**src/rtl/decoder_pkg.sv**
```systemverilog
`default_nettype none
`timescale 1ns/1ps
// +--------------------------------------------------------------------------+
// | Package    : decoder_pkg                                                 |
// | Description: Shared types and constants for the one-hot decoder/scanner. |
// |              State encoding of the decoder FSM, mode and scan-direction  |
// |              codes as seen on the top-level `mode` and `dir` pins.       |
// | Revision   : 1.0 - initial release                                       |
// +--------------------------------------------------------------------------+
package decoder_pkg;

   // Decoder operating state
   typedef enum logic [1:0] {
      OFF    = 2'd0,
      DIRECT = 2'd1,
      SCAN   = 2'd2
   } state_t;

   // Values of the `mode` input
   localparam logic MODE_DIRECT = 1'b0;
   localparam logic MODE_SCAN   = 1'b1;

   // Values of the `dir` input
   localparam logic DIR_UP = 1'b0;
   localparam logic DIR_DN = 1'b1;

endpackage : decoder_pkg
`default_nettype wire

```
**src/rtl/scan_tick_gen.sv**
```systemverilog
`default_nettype none
`timescale 1ns/1ps
// +--------------------------------------------------------------------------+
// | Module     : scan_tick_gen                                               |
// | Description: Dwell counter for the auto-scan mode. Produces a step       |
// |              request `tick` once every max(dwell,1) running cycles.      |
// | Ports      : clk   - system clock                                        |
// |              rst   - asynchronous active-high reset (cnt = 0)            |
// |              clr   - synchronous clear of the counter (has priority)     |
// |              run   - count enable; tick can only assert while running    |
// |              dwell - cycles per step, 0 behaves as 1                     |
// |              tick  - combinational: step on the coming edge              |
// | Revision   : 1.0 - initial release                                       |
// +--------------------------------------------------------------------------+
module scan_tick_gen
   import decoder_pkg::*;
#(
   parameter int DWELL_W = 24
) (
   input  logic               clk,
   input  logic               rst,
   input  logic               clr,
   input  logic               run,
   input  logic [DWELL_W-1:0] dwell,
   output logic               tick
);

   logic [DWELL_W-1:0] r_cnt;
   logic [DWELL_W-1:0] w_dw_m1;
   logic               w_terminal;

   // dw - 1 with dw = max(dwell, 1); never underflows, so the unsigned
   // compare below is always well defined.
   assign w_dw_m1 = (dwell == '0) ? '0 : (dwell - DWELL_W'(1));

   // Compared against the live dwell value: lowering dwell below the current
   // count makes the very next running edge a step.
   assign w_terminal = (r_cnt >= w_dw_m1);
   assign tick       = run && w_terminal;

   // The counter restarts on every step, so it never exceeds dw - 1 and the
   // increment cannot wrap.
   always_ff @(posedge clk or posedge rst) begin
      if (rst) begin
         r_cnt <= '0;
      end else if (clr) begin
         r_cnt <= '0;
      end else if (run) begin
         if (w_terminal) begin
            r_cnt <= '0;
         end else begin
            r_cnt <= r_cnt + DWELL_W'(1);
         end
      end
   end

endmodule : scan_tick_gen
`default_nettype wire

```
**src/rtl/onehot_decoder_scan.sv**
```systemverilog
`default_nettype none
`timescale 1ns/1ps
// +--------------------------------------------------------------------------+
// | Module     : onehot_decoder_scan                                         |
// | Description: Registered SEL_W-to-OUT_W one-hot decoder with enable,      |
// |              direct-select capture and an auto-scan mode that steps the  |
// |              active output up/down every `dwell` cycles and pulses       |
// |              `wrap` when the index rolls over.                           |
// | Ports      : clk     - system clock                                      |
// |              rst     - asynchronous active-high reset                    |
// |              en      - 1 active, 0 output blanked with state held        |
// |              mode    - 0 DIRECT, 1 SCAN                                  |
// |              dir     - scan direction, 0 up, 1 down                      |
// |              sel     - index captured in DIRECT mode                     |
// |              sel_vld - capture strobe for sel                            |
// |              dwell   - cycles per scan step (0 behaves as 1)             |
// |              out     - registered one-hot output                         |
// |              idx     - registered current index                          |
// |              wrap    - one-cycle pulse on scan roll-over                 |
// | Revision   : 1.0 - initial release                                       |
// +--------------------------------------------------------------------------+
module onehot_decoder_scan
   import decoder_pkg::*;
#(
   parameter int SEL_W   = 3,
   parameter int OUT_W   = 2**SEL_W,
   parameter int DWELL_W = 24
) (
   input  logic               clk,
   input  logic               rst,
   input  logic               en,
   input  logic               mode,
   input  logic               dir,
   input  logic [SEL_W-1:0]   sel,
   input  logic               sel_vld,
   input  logic [DWELL_W-1:0] dwell,
   output logic [OUT_W-1:0]   out,
   output logic [SEL_W-1:0]   idx,
   output logic               wrap
);

   // OUT_W may equal 2**SEL_W, so the range check needs one extra bit.
   localparam logic [SEL_W:0]   C_OUT_W = (SEL_W+1)'(OUT_W);
   localparam logic [SEL_W-1:0] C_LAST  = SEL_W'(OUT_W - 1);

   state_t             r_state;
   state_t             w_state_nxt;
   logic [SEL_W-1:0]   r_idx;
   logic [SEL_W-1:0]   w_idx_nxt;
   logic [OUT_W-1:0]   r_out;
   logic               r_wrap;
   logic               w_wrap_nxt;
   logic               w_clr;
   logic               w_run;
   logic               w_tick;

   // ------------------------------------------------------------------
   // FSM: state register
   // ------------------------------------------------------------------
   always_ff @(posedge clk or posedge rst) begin
      if (rst) begin
         r_state <= OFF;
      end else begin
         r_state <= w_state_nxt;
      end
   end

   // ------------------------------------------------------------------
   // FSM: next state, a pure function of en/mode so any transition is legal
   // ------------------------------------------------------------------
   always_comb begin
      w_state_nxt = OFF;
      if (en) begin
         w_state_nxt = (mode == MODE_DIRECT) ? DIRECT : SCAN;
      end
   end

   // ------------------------------------------------------------------
   // Dwell counter control.
   // Counting only happens while staying in SCAN; the edge that enters SCAN
   // restarts the count so the first step lands dw cycles after entry.
   // DIRECT keeps the counter at zero; OFF freezes it.
   // ------------------------------------------------------------------
   assign w_run = (r_state == SCAN) && (w_state_nxt == SCAN);
   assign w_clr = ((w_state_nxt == SCAN) && (r_state != SCAN)) ||
                  (w_state_nxt == DIRECT);

   scan_tick_gen #(
      .DWELL_W (DWELL_W)
   ) u_tick (
      .clk   (clk),
      .rst   (rst),
      .clr   (w_clr),
      .run   (w_run),
      .dwell (dwell),
      .tick  (w_tick)
   );

   // ------------------------------------------------------------------
   // Next index and wrap flag. The action taken on an edge follows the
   // state being entered on that edge.
   // ------------------------------------------------------------------
   always_comb begin
      w_idx_nxt  = r_idx;
      w_wrap_nxt = 1'b0;
      case (w_state_nxt)
         DIRECT: begin
            // Out-of-range selects are dropped so idx never leaves 0..OUT_W-1
            if (sel_vld && ({1'b0, sel} < C_OUT_W)) begin
               w_idx_nxt = sel;
            end
         end
         SCAN: begin
            if (w_tick) begin
               if (dir == DIR_DN) begin
                  if (r_idx == '0) begin
                     w_idx_nxt  = C_LAST;
                     w_wrap_nxt = 1'b1;
                  end else begin
                     w_idx_nxt = r_idx - SEL_W'(1);
                  end
               end else begin
                  if (r_idx == C_LAST) begin
                     w_idx_nxt  = '0;
                     w_wrap_nxt = 1'b1;
                  end else begin
                     w_idx_nxt = r_idx + SEL_W'(1);
                  end
               end
            end
         end
         default: begin
            // OFF: index held, no wrap
         end
      endcase
   end

   // ------------------------------------------------------------------
   // Output registers. out is decoded from the same next index that idx
   // loads, so the two can never disagree while enabled.
   // ------------------------------------------------------------------
   always_ff @(posedge clk or posedge rst) begin
      if (rst) begin
         r_idx  <= '0;
         r_out  <= '0;
         r_wrap <= 1'b0;
      end else begin
         r_idx  <= w_idx_nxt;
         r_wrap <= w_wrap_nxt;
         if (w_state_nxt == OFF) begin
            r_out <= '0;
         end else begin
            r_out <= OUT_W'(1) << w_idx_nxt;
         end
      end
   end

   assign out  = r_out;
   assign idx  = r_idx;
   assign wrap = r_wrap;

endmodule : onehot_decoder_scan
`default_nettype wire

```
**config.mk**
```make
export PLATFORM = asap7
export DESIGN_NAME = onehot_decoder_scan
export DESIGN_NICKNAME = d
export VERILOG_FILES = /design/src/rtl/decoder_pkg.sv /design/src/rtl/scan_tick_gen.sv /design/src/rtl/onehot_decoder_scan.sv
export SDC_FILE = /design/constraint.sdc
export NUM_CORES = 1
export LEC_CHECK = 0
export BUFFER_PORTS_ARGS = -buffer_cell BUFx2_ASAP7_75t_R
export CAP_MARGIN = 5
export CORE_ASPECT_RATIO = 1.1
export CORE_UTILIZATION = 60
export CORNER = BC
export DETAILED_ROUTE_END_ITERATION = 12
export PLACE_DENSITY = 0.83
export SLEW_MARGIN = 20
export SYNTH_ARGS = -nofsm -noshare
export SYNTH_HDL_FRONTEND = slang
export SYNTH_SLANG_ARGS = --single-unit
```
**constraint.sdc**
```tcl
# times in ps, capacitances in fF
create_clock -name clk -period 459 [get_ports clk]
set_clock_uncertainty 15 [all_clocks]
set_input_delay 0 -clock clk [delete_from_list [all_inputs] [get_ports clk]]
set_output_delay 0 -clock clk [all_outputs]
set_load 1 [all_outputs]
```
Word-level counts from Yosys, hierarchy flattened
Index checks and enable logic that the tools add are counted.
- register bits after elaboration: 38
- input port bits: 33
- output and inout port bits: 12
- logic and storage cells: 42
- add/subtract/negate cells: 4
- order comparisons: 1
- equal/unequal tests: 5
- shift-type cells: 1
- muxes and demuxes: 18
- reduce and logical (&&, ||, !) cells: 8
- operators by type and width (cell ; number):
    two-way mux 24 bit ; 4
    adder 24 x 1 -> 24 bit (second input constant) ; 1
    greater-or-equal comparator 24 bit ; 1
    zero test 24 bit ; 1
    subtractor 24 x 1 -> 24 bit (second input constant) ; 1
    two-way mux 3 bit ; 5
    two-way mux 8 bit ; 1
    << shifter 1 x 3 -> 8 bit (first input constant) ; 1
    case mux 3 bit (2 select lines) ; 1
    two-way mux 1 bit ; 5
    == test 2 bit (second input constant) ; 2
    two-way mux 2 bit ; 2
    adder 3 x 1 -> 3 bit (second input constant) ; 1
    == test 3 bit (second input constant) ; 1
    logical AND 1 bit ; 3
    zero test 3 bit ; 1
    subtractor 3 x 1 -> 3 bit (second input constant) ; 1
    == test 2 x 1 -> 1 bit (second input constant) ; 1
    zero test 2 bit ; 1
    != test 2 bit (second input constant) ; 1
    nonzero test 2 bit ; 1
    logical OR 1 bit ; 1

Depth between registers and ports, before layout
Gate-level depths: netlist (run 1).
- depth after elaboration: 9
- gate-level depth with buffers: 15
- mapped depth without buffers: 12

Cells and area by module
From an unflattened synthesis (run 1), not the netlist that was laid out.
- cells, all modules: 435
- area total of the unflattened synthesis: 53.669 µm²
- by module, submodules not included (module ; instances ; cells an instance ; area an instance (µm²) ; seq. area each (µm²)):
    scan_tick_gen ; 1 ; 360 ; 42.996 ; 9.098
    onehot_decoder_scan ; 1 ; 75 ; 10.673 ; 5.307

Worst setup path after synthesis (run 1)
No wires, ideal clock.
- path kind: register to register
- from: register u_tick.r_cnt[0]
- to: register u_tick.r_cnt[22]
- library setup time: 14.6 ps
- arrival time: 357.3 ps
- data required time: 429.4 ps
- setup slack: 72.0 ps
- cell stages (with the launch flop): 11
- buffers on the path: 0
- clock period less this slack: 387.0 ps
- path through: DFFASRHQNx1 > OR3x1 > OR3x1 > OR5x1 > OR4x1 > OR3x1 > OR3x1 > OR3x1 > OR3x1 > XOR2x2 > AND2x2
- cells in the longest elaborated chain, start to end: 4
- elaborated cells between the ends (all ways): 5
- those cells by class: add/sub: 1; order compare: 1; mux: 3
- ends and longest elaborated chain (item ; line ; RTL):
    start: declaration ; scan_tick_gen.sv:28 ; logic [DWELL_W-1:0] r_cnt;
    start signal: assignment ; scan_tick_gen.sv:52 ; r_cnt <= r_cnt + DWELL_W'(1);
    adder 24 x 1 -> 24 bit / greater-or-equal comparator 24 bit (equally long branches) ; scan_tick_gen.sv:52, scan_tick_gen.sv:38 ;
    two-way mux 24 bit (*) ; scan_tick_gen.sv:49 ; if (w_terminal) begin
    two-way mux 24 bit (*) ; scan_tick_gen.sv:48 ; end else if (run) begin
    two-way mux 24 bit (*) ; scan_tick_gen.sv:46 ; end else if (clr) begin
Mark *: on every way between the ends. The rest lies on a longest branch, timed or not. The select of a mux whose other input is x is not followed.
A chain may end at the register's enable or synchronous reset.

Worst setup path after layout (run 1)
Same ends and word-level chain as after synthesis.

==> run summary, run 1 <==
sequence of cells on the critical path -> OR3x1 -> OR3x1 -> OR5x1 -> OR4x1 -> OR3x1 -> OR3x1 -> OR3x1 -> OR3x1 -> XOR2x2 -> AND2x2
Max FO, Critical Path -> 6
antenna cell count -> 0
simple logic cell fraction of the synthesized area -> 0.3304
CP arrival -> 429 ps
gr usage total -> 0.09653
main combinational cell family by area after synthesis -> simple AND/OR/NAND/NOR gates
Die Y -> 11.80 µm
Antenna Nets Post-Route -> 0
Longest Clk Path Bufs -> 2
Layout area overhead -> 14.15%
most used flip-flop cell after synthesis -> DFFASRHQNx1
Initial Util -> 0.6254
adder-cell share of the synthesized area -> 0.007521
vias per cell -> 7.189
headroom to the max-slew limit -> 0.6037
maximum vdd drop -> 0.001874 V
cell taking the most area after synthesis -> DFFASRHQNx1
hold_sp -> sel_vld
CP Class -> reg -> reg
Max-Cap Viols -> 0
largest net degree at the start of global routing -> 39
CTS tree -> done
Seq/Total Area, Yosys -> 0.2752
CP max stage delay -> 61 ps
Routability Congestion -> 0.5950
H-tree levels -> 2
total chip power -> 242.7 µW
Crit-path slowest cell -> DFFASRHQNx1
Via Count -> 4105
Post-synth ARST share -> 1.000
RSZ-0062 raised after global routing -> no
fin crit share -> 0.9106
#FFs+latches synth -> 38
clk slew on worst S/H paths -> 28 ps
Max Slew Vio Count -> 0
R2R Path Start -> u_tick.r_cnt[0]
Worst-Margin Slew -> 126.8 ps
first-pass GRT wire length -> 1668 µm
dominant cells by area after synthesis -> DFFASRHQNx1 28%, NAND2x1 6.2%, OR3x1 5.5%
I/O pins -> 45
Clock Tree Root -> BUFx2
DRC viols -> 0
DR iter-0 viols -> 119
Critical path origin -> u_tick.r_cnt[0]
IO buf count -> 44
wire length per cell -> 1.772 µm
Critical Path RT -> 470 ps
CP endpoint kind -> flip-flop
die area -> 128.6 µm²
worst hold margin -> 0.7314 ps
most used cell, CP -> OR3x1
cell family with most CP delay -> simple AND/OR/NAND/NOR gates
Num CTS Buffers -> 5
fmax -> 2392 MHz
# rows -> 35
setup TNS -> 0 ps
Mean Syn Cell Area -> 0.1267 µm²
TritonRoute pass-1 iters -> 4
WL final -> 1012 µm
Overflow after GRT -> 0
fraction of layout cells with a size suffix above 1 -> 0.3653
Synth Instances -> 413
Cell Pwr Density -> 4062 nW/µm²
Final nets -> 533
setup violators final -> 0
leakage dissipation -> 31.49 nW
Sink Count -> 38
Crit path buffers/inverters -> 0
vias in the first global route -> 3769
complex-gate fraction of the synthesized area -> 0.2487
Synth top area share -> 0.2752
Startpoint Class -> flip-flop
min Tclk post-route -> 418.0 ps
Distinct cells, synth -> 42
outcome -> finished, final reports clean
HP Class -> in -> reg
YS warnings -> 1
Die Width -> 10.91 µm
Clock Latency Late Sink -> 40 ps
Detail Placement HPWL -> 796.8 µm
Hold Vio Cnt, Final -> 0
xor/xnor share of the synthesized area -> 0.06128
Synth Cell Area -> 52.34 µm²
Core ar. -> 83.69 µm²
[routing by layer]
metal / up-vias / wire, µm / GRT usage
M2: 2223 / 353 / 0.2023
M3: 235 / 544 / 0.2222
M1: 1608 / - / -
M6: 0 / 0 / 0
M4: 39 / 82 / 0.01873
M7: - / 0 / 0
M5: 0 / 31 / 0.02106
[what timing repair did]
action	4_1_cts	5_1_grt
hold buffers	12	6
resized for setup	0	0
hold endpoints to repair	15	38
setup buffers	0	0
[worst register-to-register path, stage by stage (launching register included)]
cell and delay (ps):
DFFASRHQNx1 61, OR3x1 37, OR3x1 35, OR5x1 48, OR4x1 39, OR3x1 31, OR3x1 32, OR3x1 31
OR3x1 32, XOR2x2 28, AND2x2 14
[sequential cells by signal, indices dropped and copies added, names as in the netlist]
name and count:
u_tick.r_cnt 24, out 8, idx 3, wrap 1, r_state 2
[cell usage after synthesis (11+ instances only)]
cell / number
OR3x1: 33
INVx1: 41
OR4x1: 21
AO21x1: 16
OR2x2: 18
XNOR2x2: 12
BUFx2: 12
AND3x1: 26
AND2x2: 17
OAI21x1: 16
NOR2x1: 11
NAND2x1: 37
DFFASRHQNx1: 38
OA21x2: 18
[stage by stage]
stage | cell area (µm²) | utilization | instances | worst slack, ps
3_5_place_dp | 57.31 | 0.6848 | 543 | 41.71
5_1_grt | 59.75 | 0.7139 | 571 | 34.35
2_1_floorplan | 53.96 | - | 450 | 72.04
3_3_place_gp | 57.31 | 0.6848 | 543 | 46.11
6_report | 59.75 | 0.7139 | 571 | 41.01
4_1_cts | 58.87 | 0.7035 | 563 | 45.88
[path summary, 6_finish.rpt]
path	endpoint	slack, ps	cells past startpoint
setup / recovery	u_tick.r_cnt[22]	41	10
hold / removal	out[2]	0.7	5
setup reg to reg	u_tick.r_cnt[22]	41	10
hold reg to reg	u_tick.r_cnt[21]	37	2
max in group asynchronous	r_state[0]	351	10
min in group asynchronous	u_tick.r_cnt[4]	11	8
[power breakdown]
group,internal (mW),switching (mW)
combinational,0.0393,0.0442
clock,0.0270,0.0435
sequential,0.0817,0.00713
[cell type report]
class	count	area [µm²]
flip-flops and latches	38	14.41
fillers	462	23.94
clock inverters	2	0.1458
tie cells	38	1.662
repair buffers	66	5.132
well taps	70	2.041
multi-input cells	308	33.91
inverters	43	1.910
clock buffers	6	0.5395
[layout by cell type, fill, tap and decap left out, types with 17 or more instances in the layout]
master	synthesis	layout
OR2x2	18	18
AND3x1	26	26
OR3x1	33	33
AND2x2	17	17
OA21x2	18	18
DFFASRHQNx1	38	38
TIEHIx1	1	38
OR4x1	21	21
BUFx2	12	67
INVx1	41	41
NAND2x1	37	37
[cell families (layout without fill, tap and decap cells)]
group           after synthesis  count (layout)
fa+ha+maj                     3               3
flops                        38              38
buf+inv                      66             117
simple gates                185             185
compound gates              100             100
other cells                   1              38
xor+xnor                     20              20
Note: power is estimated with default switching activity, not from simulation.
==> inputs of run 2 (changes only) <==
--- a/config.mk
+++ b/config.mk
@@ -11,7 +11,10 @@
 export CORE_UTILIZATION = 60
 export CORNER = BC
 export DETAILED_ROUTE_END_ITERATION = 12
+export GPL_ROUTABILITY_DRIVEN = 0
+export HOLD_SLACK_MARGIN = 15.0
 export PLACE_DENSITY = 0.83
+export SKIP_CTS_REPAIR_TIMING = 1
 export SLEW_MARGIN = 20
 export SYNTH_ARGS = -nofsm -noshare
 export SYNTH_HDL_FRONTEND = slang
==> run 2 against run 1 <==
  * Worst setup slack improved by 0.13 ps
  * Critical path depth did not move
  * Design area rose by 0.49%
==> run summary, run 2 (synthesis gave the netlist of run 1 again) <==
Via Count -> 4205 (was 4105)
Overflow after GRT -> 0 (unchanged)
Core ar. -> 83.69 µm² (unchanged)
most used cell, CP -> OR3x1 (unchanged)
setup TNS -> 0 ps (unchanged)
Antenna Nets Post-Route -> 0 (unchanged)
cell family with most CP delay -> simple AND/OR/NAND/NOR gates (unchanged)
headroom to the max-slew limit -> 0.2722 (was 0.6037)
clk slew on worst S/H paths -> 29 ps (was 28 ps)
vias per cell -> 7.263 (was 7.189)
Startpoint Class -> flip-flop (unchanged)
Reg2Reg Depth -> 10 (unchanged)
Layout area overhead -> 14.71% (was 14.15%)
min Tclk post-route -> 417.9 ps (was 418.0 ps)
critical path endpoint -> u_tick.r_cnt[22] (unchanged)
Longest Clk Path Bufs -> 2 (unchanged)
flop-to-flop setup slack -> 41 ps (about the same)
final non-filler cell total -> 579 (was 571)
H-tree levels -> 2 (unchanged)
Die Width -> 10.91 µm (unchanged)
Critical path origin -> u_tick.r_cnt[0] (unchanged)
R2R Path Start -> u_tick.r_cnt[0] (unchanged)
Max FO, Critical Path -> 6 (unchanged)
Worst-Margin Slew -> 232.9 ps (was 126.8 ps)
Cell Pwr Density -> 4112 nW/µm² (was 4062 nW/µm²)
I/O pins -> 45 (unchanged)
critical path depth -> 10 (unchanged)
Initial Util -> 0.6254 (unchanged)
CTS tree -> done (unchanged)
placed cells -> 543 (unchanged)
CP Class -> reg -> reg (unchanged)
TritonRoute pass-1 iters -> 4 (unchanged)
setup violators final -> 0 (unchanged)
leakage dissipation -> 31.61 nW (was 31.49 nW)
largest net degree at the start of global routing -> 39 (unchanged)
most common cell after layout, fill and taps aside -> BUFx2 (unchanged)
Critical Path RT -> 471 ps (was 470 ps)
CP max stage delay -> 61 ps (about the same)
most frequent cells in the layout -> 77 x BUFx2, 41 x INVx1, 38 x DFFASRHQNx1, 38 x TIEHIx1, 37 x NAND2x1 (was 67 x BUFx2, 41 x INVx1, 38 x DFFASRHQNx1, 38 x TIEHIx1, 37 x NAND2x1)
fmax -> 2393 MHz (was 2392 MHz)
CP arrival -> 429 ps (about the same)
maximum vdd drop -> 0.001919 V (was 0.001874 V)
Final nets -> 541 (was 533)
largest register by flop count -> u_tick.r_cnt (unchanged)
Num CTS Buffers -> 5 (unchanged)
Clock Tree Root -> BUFx2 (unchanged)
Crit path buffers/inverters -> 0 (unchanged)
fill cell count -> 443 (was 462)
die area -> 128.6 µm² (unchanged)
sequence of cells on the critical path -> OR3x1 -> OR3x1 -> OR5x1 -> OR4x1 -> OR3x1 -> OR3x1 -> OR3x1 -> OR3x1 -> XOR2x2 -> AND2x2 (unchanged)
Sink Count -> 38 (unchanged)
DRC viols -> 0 (unchanged)
CP endpoint kind -> flip-flop (unchanged)
Die Y -> 11.80 µm (unchanged)
DR iter-0 viols -> 113 (was 119)
HP Class -> in -> async (was in -> reg)
Crit-path slowest cell -> DFFASRHQNx1 (unchanged)
outcome -> finished, final reports clean (unchanged)
Clock Latency Late Sink -> 40 ps (about the same)
Max Slew Vio Count -> 0 (unchanged)
gr usage total -> 0.09455 (was 0.09653)
IO buf count -> 44 (unchanged)
Hold Vio Cnt, Final -> 0 (unchanged)
RSZ-0062 raised after global routing -> no (unchanged)
fin crit share -> 0.9104 (was 0.9106)
worst reg2reg endpoint -> u_tick.r_cnt[22] (unchanged)
Max-Cap Viols -> 0 (unchanged)
max reg flops -> 24 (unchanged)
fraction of layout cells with a size suffix above 1 -> 0.3752 (was 0.3653)
Detail Placement HPWL -> 796.8 µm (unchanged)
wire length per cell -> 1.824 µm (was 1.772 µm)
antenna cell count -> 0 (unchanged)
first-pass GRT wire length -> 1638 µm (was 1668 µm)
total chip power -> 246.9 µW (was 242.7 µW)
vias in the first global route -> 3716 (was 3769)
# rows -> 35 (unchanged)
WL final -> 1056 µm (was 1012 µm)
## run 2: cell types whose count changed in the layout (fill, tap and decap cells not counted), sizes merged
cell and change:
BUF +8
## run 2: power breakdown
part	total, mW	switching (mW)	internal [mW]	leakage [nW]
logic	0.0873	0.0459	0.0413	27.3
registers	0.0889	0.00718	0.0818	3.89
clock network	0.0707	0.0438	0.0270	0.468
total	0.247	0.0969	0.150	31.6
## run 2: worst min path at each step
stage / from / end / slack [ps]
3_5_place_dp: en / r_state[0] / 14
4_1_cts: en / r_state[0] / -32
2_1_floorplan: mode / r_state[1] / -6
3_3_place_gp: mode / r_state[1] / 13
5_1_grt: rst / u_tick.r_cnt[4] / 14
6_report: rst / u_tick.r_cnt[4] / 9
## run 2: per-layer routing
metal	up-vias	part of all wire	wire length [µm]	global-route usage
M7	-	0	0	0
M6	0	0	0	0
M5	0	0.028	30	0.01909
M4	34	0.078	82	0.01873
M3	258	0.55	583	0.2176
M2	2289	0.34	360	0.1992
M1	1624	-	-	-
## run 2: worst reg2reg max path: stages (launching register included)
cell and delay [ps]:
DFFASRHQNx1 61, OR3x1 37, OR3x1 35, OR5x1 47
OR4x1 39, OR3x1 32, OR3x1 32, OR3x1 31
OR3x1 32, XOR2x2 28, AND2x2 14
## run 2: area by class of cell
type / instances / area [µm²] / share of cell area
multi-input combinational: 308 / 33.91 / 0.5648
sequential: 38 / 14.41 / 0.2399
timing repair buffer: 74 / 5.424 / 0.09034
tap: 70 / 2.041 / 0.03400
inverter: 43 / 1.910 / 0.03181
tie: 38 / 1.662 / 0.02768
clock buffer: 6 / 0.5395 / 0.008985
clock inverter: 2 / 0.1458 / 0.002428
## run 2: stage by stage
stage / hold WS [ps] / setup WS [ps] / cell area (µm²) / util
final: 8.792 / 41.14 / 60.04 / 0.7174
after global routing: 14.45 / 34.09 / 60.04 / 0.7174
after CTS: -31.78 / 45.88 / 58.00 / 0.6930
after detailed placement: 13.63 / 41.71 / 57.31 / 0.6848
after global placement: 13.03 / 46.11 / 57.31 / 0.6848
after floorplan: -6.277 / 72.04 / 53.96 / -
==> inputs of run 3 (changes only) <==
--- a/config.mk
+++ b/config.mk
@@ -5,9 +5,9 @@
 export SDC_FILE = /design/constraint.sdc
 export NUM_CORES = 1
 export LEC_CHECK = 0
-export BUFFER_PORTS_ARGS = -buffer_cell BUFx2_ASAP7_75t_R
+export BUFFER_PORTS_ARGS = -buffer_cell BUFx3_ASAP7_75t_R
 export CAP_MARGIN = 5
-export CORE_ASPECT_RATIO = 1.1
+export CORE_ASPECT_RATIO = 1.5
 export CORE_UTILIZATION = 60
 export CORNER = BC
 export DETAILED_ROUTE_END_ITERATION = 12
==> run 3 against run 2 <==
  * Count of clock-buffer cells in the layout down 1
  * Sequential cell count unchanged
  * Critical path depth unchanged
  * Non-clock buffer count down 3
  * Utilization down 0.65 points
  * Clock power up 8.8%
  * Worst setup slack better by 11 ps
  * First-iteration DRC count down 15%
==> run summary, run 3 (synthesis gave the netlist of run 1 again) <==
Die Width -> 9.626 µm (was 10.91 µm)
RSZ-0062 raised after global routing -> no (unchanged)
CTS tree -> done (unchanged)
Detail Placement HPWL -> 835.1 µm (was 796.8 µm)
DR iter-0 viols -> 96 (was 113)
maximum vdd drop -> 0.001489 V (was 0.001919 V)
CP arrival -> 421 ps (was 429 ps)
leakage dissipation -> 32.53 nW (was 31.61 nW)
outcome -> finished, final reports clean (unchanged)
WL final -> 1063 µm (was 1056 µm)
fin crit share -> 0.8859 (was 0.9104)
vias in the first global route -> 3714 (was 3716)
vias per cell -> 7.034 (was 7.263)
M2 WL -> 348 µm (was 360 µm)
most common cell after layout, fill and taps aside -> BUFx3 (was BUFx2)
Initial Util -> 0.6105 (was 0.6254)
largest register by flop count -> u_tick.r_cnt (unchanged)
HP Class -> in -> reg (was in -> async)
# rows -> 42 (was 35)
Max FO, Critical Path -> 6 (unchanged)
TritonRoute pass-1 iters -> 4 (unchanged)
Startpoint Class -> flip-flop (unchanged)
Sink Count -> 38 (unchanged)
fmax -> 2459 MHz (was 2393 MHz)
flop-to-flop setup slack -> 52 ps (was 41 ps)
Worst-Margin Slew -> 240.1 ps (was 232.9 ps)
H-tree levels -> 2 (unchanged)
Longest Clk Path Bufs -> 2 (unchanged)
M4 wire length -> 85 µm (was 82 µm)
fraction of layout cells with a size suffix above 1 -> 0.3715 (was 0.3752)
Layout area overhead -> 16.43% (was 14.71%)
Critical path origin -> u_tick.r_cnt[0] (unchanged)
clk slew on worst S/H paths -> 19 ps (was 29 ps)
wire length per cell -> 1.802 µm (was 1.824 µm)
M3 routed WL -> 607 µm (was 583 µm)
Max-Cap Viols -> 0 (unchanged)
R2R Path Start -> u_tick.r_cnt[0] (unchanged)
Cells on Worst Hold Path -> 7
headroom to the max-slew limit -> 0.2498 (was 0.2722)
I/O pins -> 45 (unchanged)
Final nets -> 538 (was 541)
first-pass GRT wire length -> 1691 µm (was 1638 µm)
critical path endpoint -> u_tick.r_cnt[22] (unchanged)
DRC viols -> 0 (unchanged)
Cell Pwr Density -> 4195 nW/µm² (was 4112 nW/µm²)
Clock Latency Late Sink -> 43 ps (was 40 ps)
IO buf count -> 44 (unchanged)
gr usage total -> 0.1013 (was 0.09455)
worst reg2reg endpoint -> u_tick.r_cnt[22] (unchanged)
min Tclk post-route -> 406.6 ps (was 417.9 ps)
Clock Tree Root -> BUFx4 (was BUFx2)
total chip power -> 255.6 µW (was 246.9 µW)
setup TNS -> 0 ps (unchanged)
Via Count -> 4150 (was 4205)
Critical Path RT -> 474 ps (was 471 ps)
Num CTS Buffers -> 5 (unchanged)
Die Y -> 13.44 µm (was 11.80 µm)
die area -> 129.4 µm² (was 128.6 µm²)
Hold Vio Cnt, Final -> 0 (unchanged)
Max Slew Vio Count -> 0 (unchanged)
CP endpoint kind -> flip-flop (unchanged)
Core ar. -> 85.73 µm² (was 83.69 µm²)
max reg flops -> 24 (unchanged)
antenna cell count -> 0 (unchanged)
Overflow after GRT -> 0 (unchanged)
CP Class -> reg -> reg (unchanged)
most frequent cells in the layout -> 46 x BUFx3, 41 x INVx1, 38 x DFFASRHQNx1, 38 x TIEHIx1, 37 x NAND2x1 (was 77 x BUFx2, 41 x INVx1, 38 x DFFASRHQNx1, 38 x TIEHIx1, 37 x NAND2x1)
Antenna Nets Post-Route -> 0 (unchanged)
largest net degree at the start of global routing -> 39 (unchanged)
Reg2Reg Depth -> 10 (unchanged)
setup violators final -> 0 (unchanged)
## run 3: cell count changes in the layout (fill, tap and decap cells not counted), sizes merged
cell | before | now
INV | 45 | 46
BUF | 80 | 76
## run 3: worst min path at each step
stage / endpoint / start / slack, ps
final: out[6] / sel[2] / 16
after global routing: out[7] / sel[2] / 16
after CTS: r_state[1] / mode / -36
after detailed placement: r_state[1] / mode / 11
after global placement: r_state[1] / mode / 11
after floorplan: r_state[1] / mode / -6
## run 3: report_power, final
group	internal (mW)	total (mW)	switching [mW]	leakage, nW
Clock	0.0303	0.0769	0.0466	0.560
Sequential	0.0820	0.0893	0.00731	3.89
Combinational	0.0439	0.0895	0.0455	28.1
Total	0.156	0.256	0.0995	32.5
## run 3: critical path: stages, from the launching register on
cell and delay, ps:
DFFASRHQNx1 58, OR3x1 35, OR3x1 34, OR5x1 46
OR4x1 38, OR3x1 30, OR3x1 32, OR3x1 31
OR3x1 31, XOR2x2 28, AND2x2 14
## run 3: metal layers
layer | part of all wire | vias up | global-route usage
M5 | 0.022 | 0 | 0.02715
M6 | 0 | 0 | 0
M7 | 0 | - | 0
M4 | 0.080 | 26 | 0.02151
M2 | 0.33 | 2304 | 0.2054
M1 | - | 1618 | -
M3 | 0.57 | 202 | 0.2335
## run 3: layout make-up
| class | count | area, µm² |
|---|---|---|
| Clock buffer | 5 | 0.5103 |
| Timing Repair Buffer | 71 | 5.847 |
| Inverter | 43 | 1.910 |
| Sequential cell | 38 | 14.41 |
| Tie cell | 38 | 1.662 |
| Fill cell | 473 | 24.79 |
| Multi-Input combinational cell | 308 | 33.91 |
| Clock inverter | 3 | 0.2479 |
| Tap cell | 84 | 2.449 |
## run 3: per-stage QoR
| step | hold WS [ps] | cells | util | setup slack, ps | cell area [µm²] |
|---|---|---|---|---|---|
| after global placement | 11.40 | 557 | 0.6808 | 60.86 | 58.36 |
| after detailed placement | 10.78 | 557 | 0.6808 | 56.64 | 58.36 |
| after global routing | 15.59 | 590 | 0.7109 | 44.71 | 60.94 |
| final | 16.11 | 590 | 0.7109 | 52.37 | 60.94 |
| after floorplan | -6.277 | 450 | - | 72.04 | 53.96 |
| after CTS | -35.99 | 565 | 0.6896 | 53.96 | 59.12 |
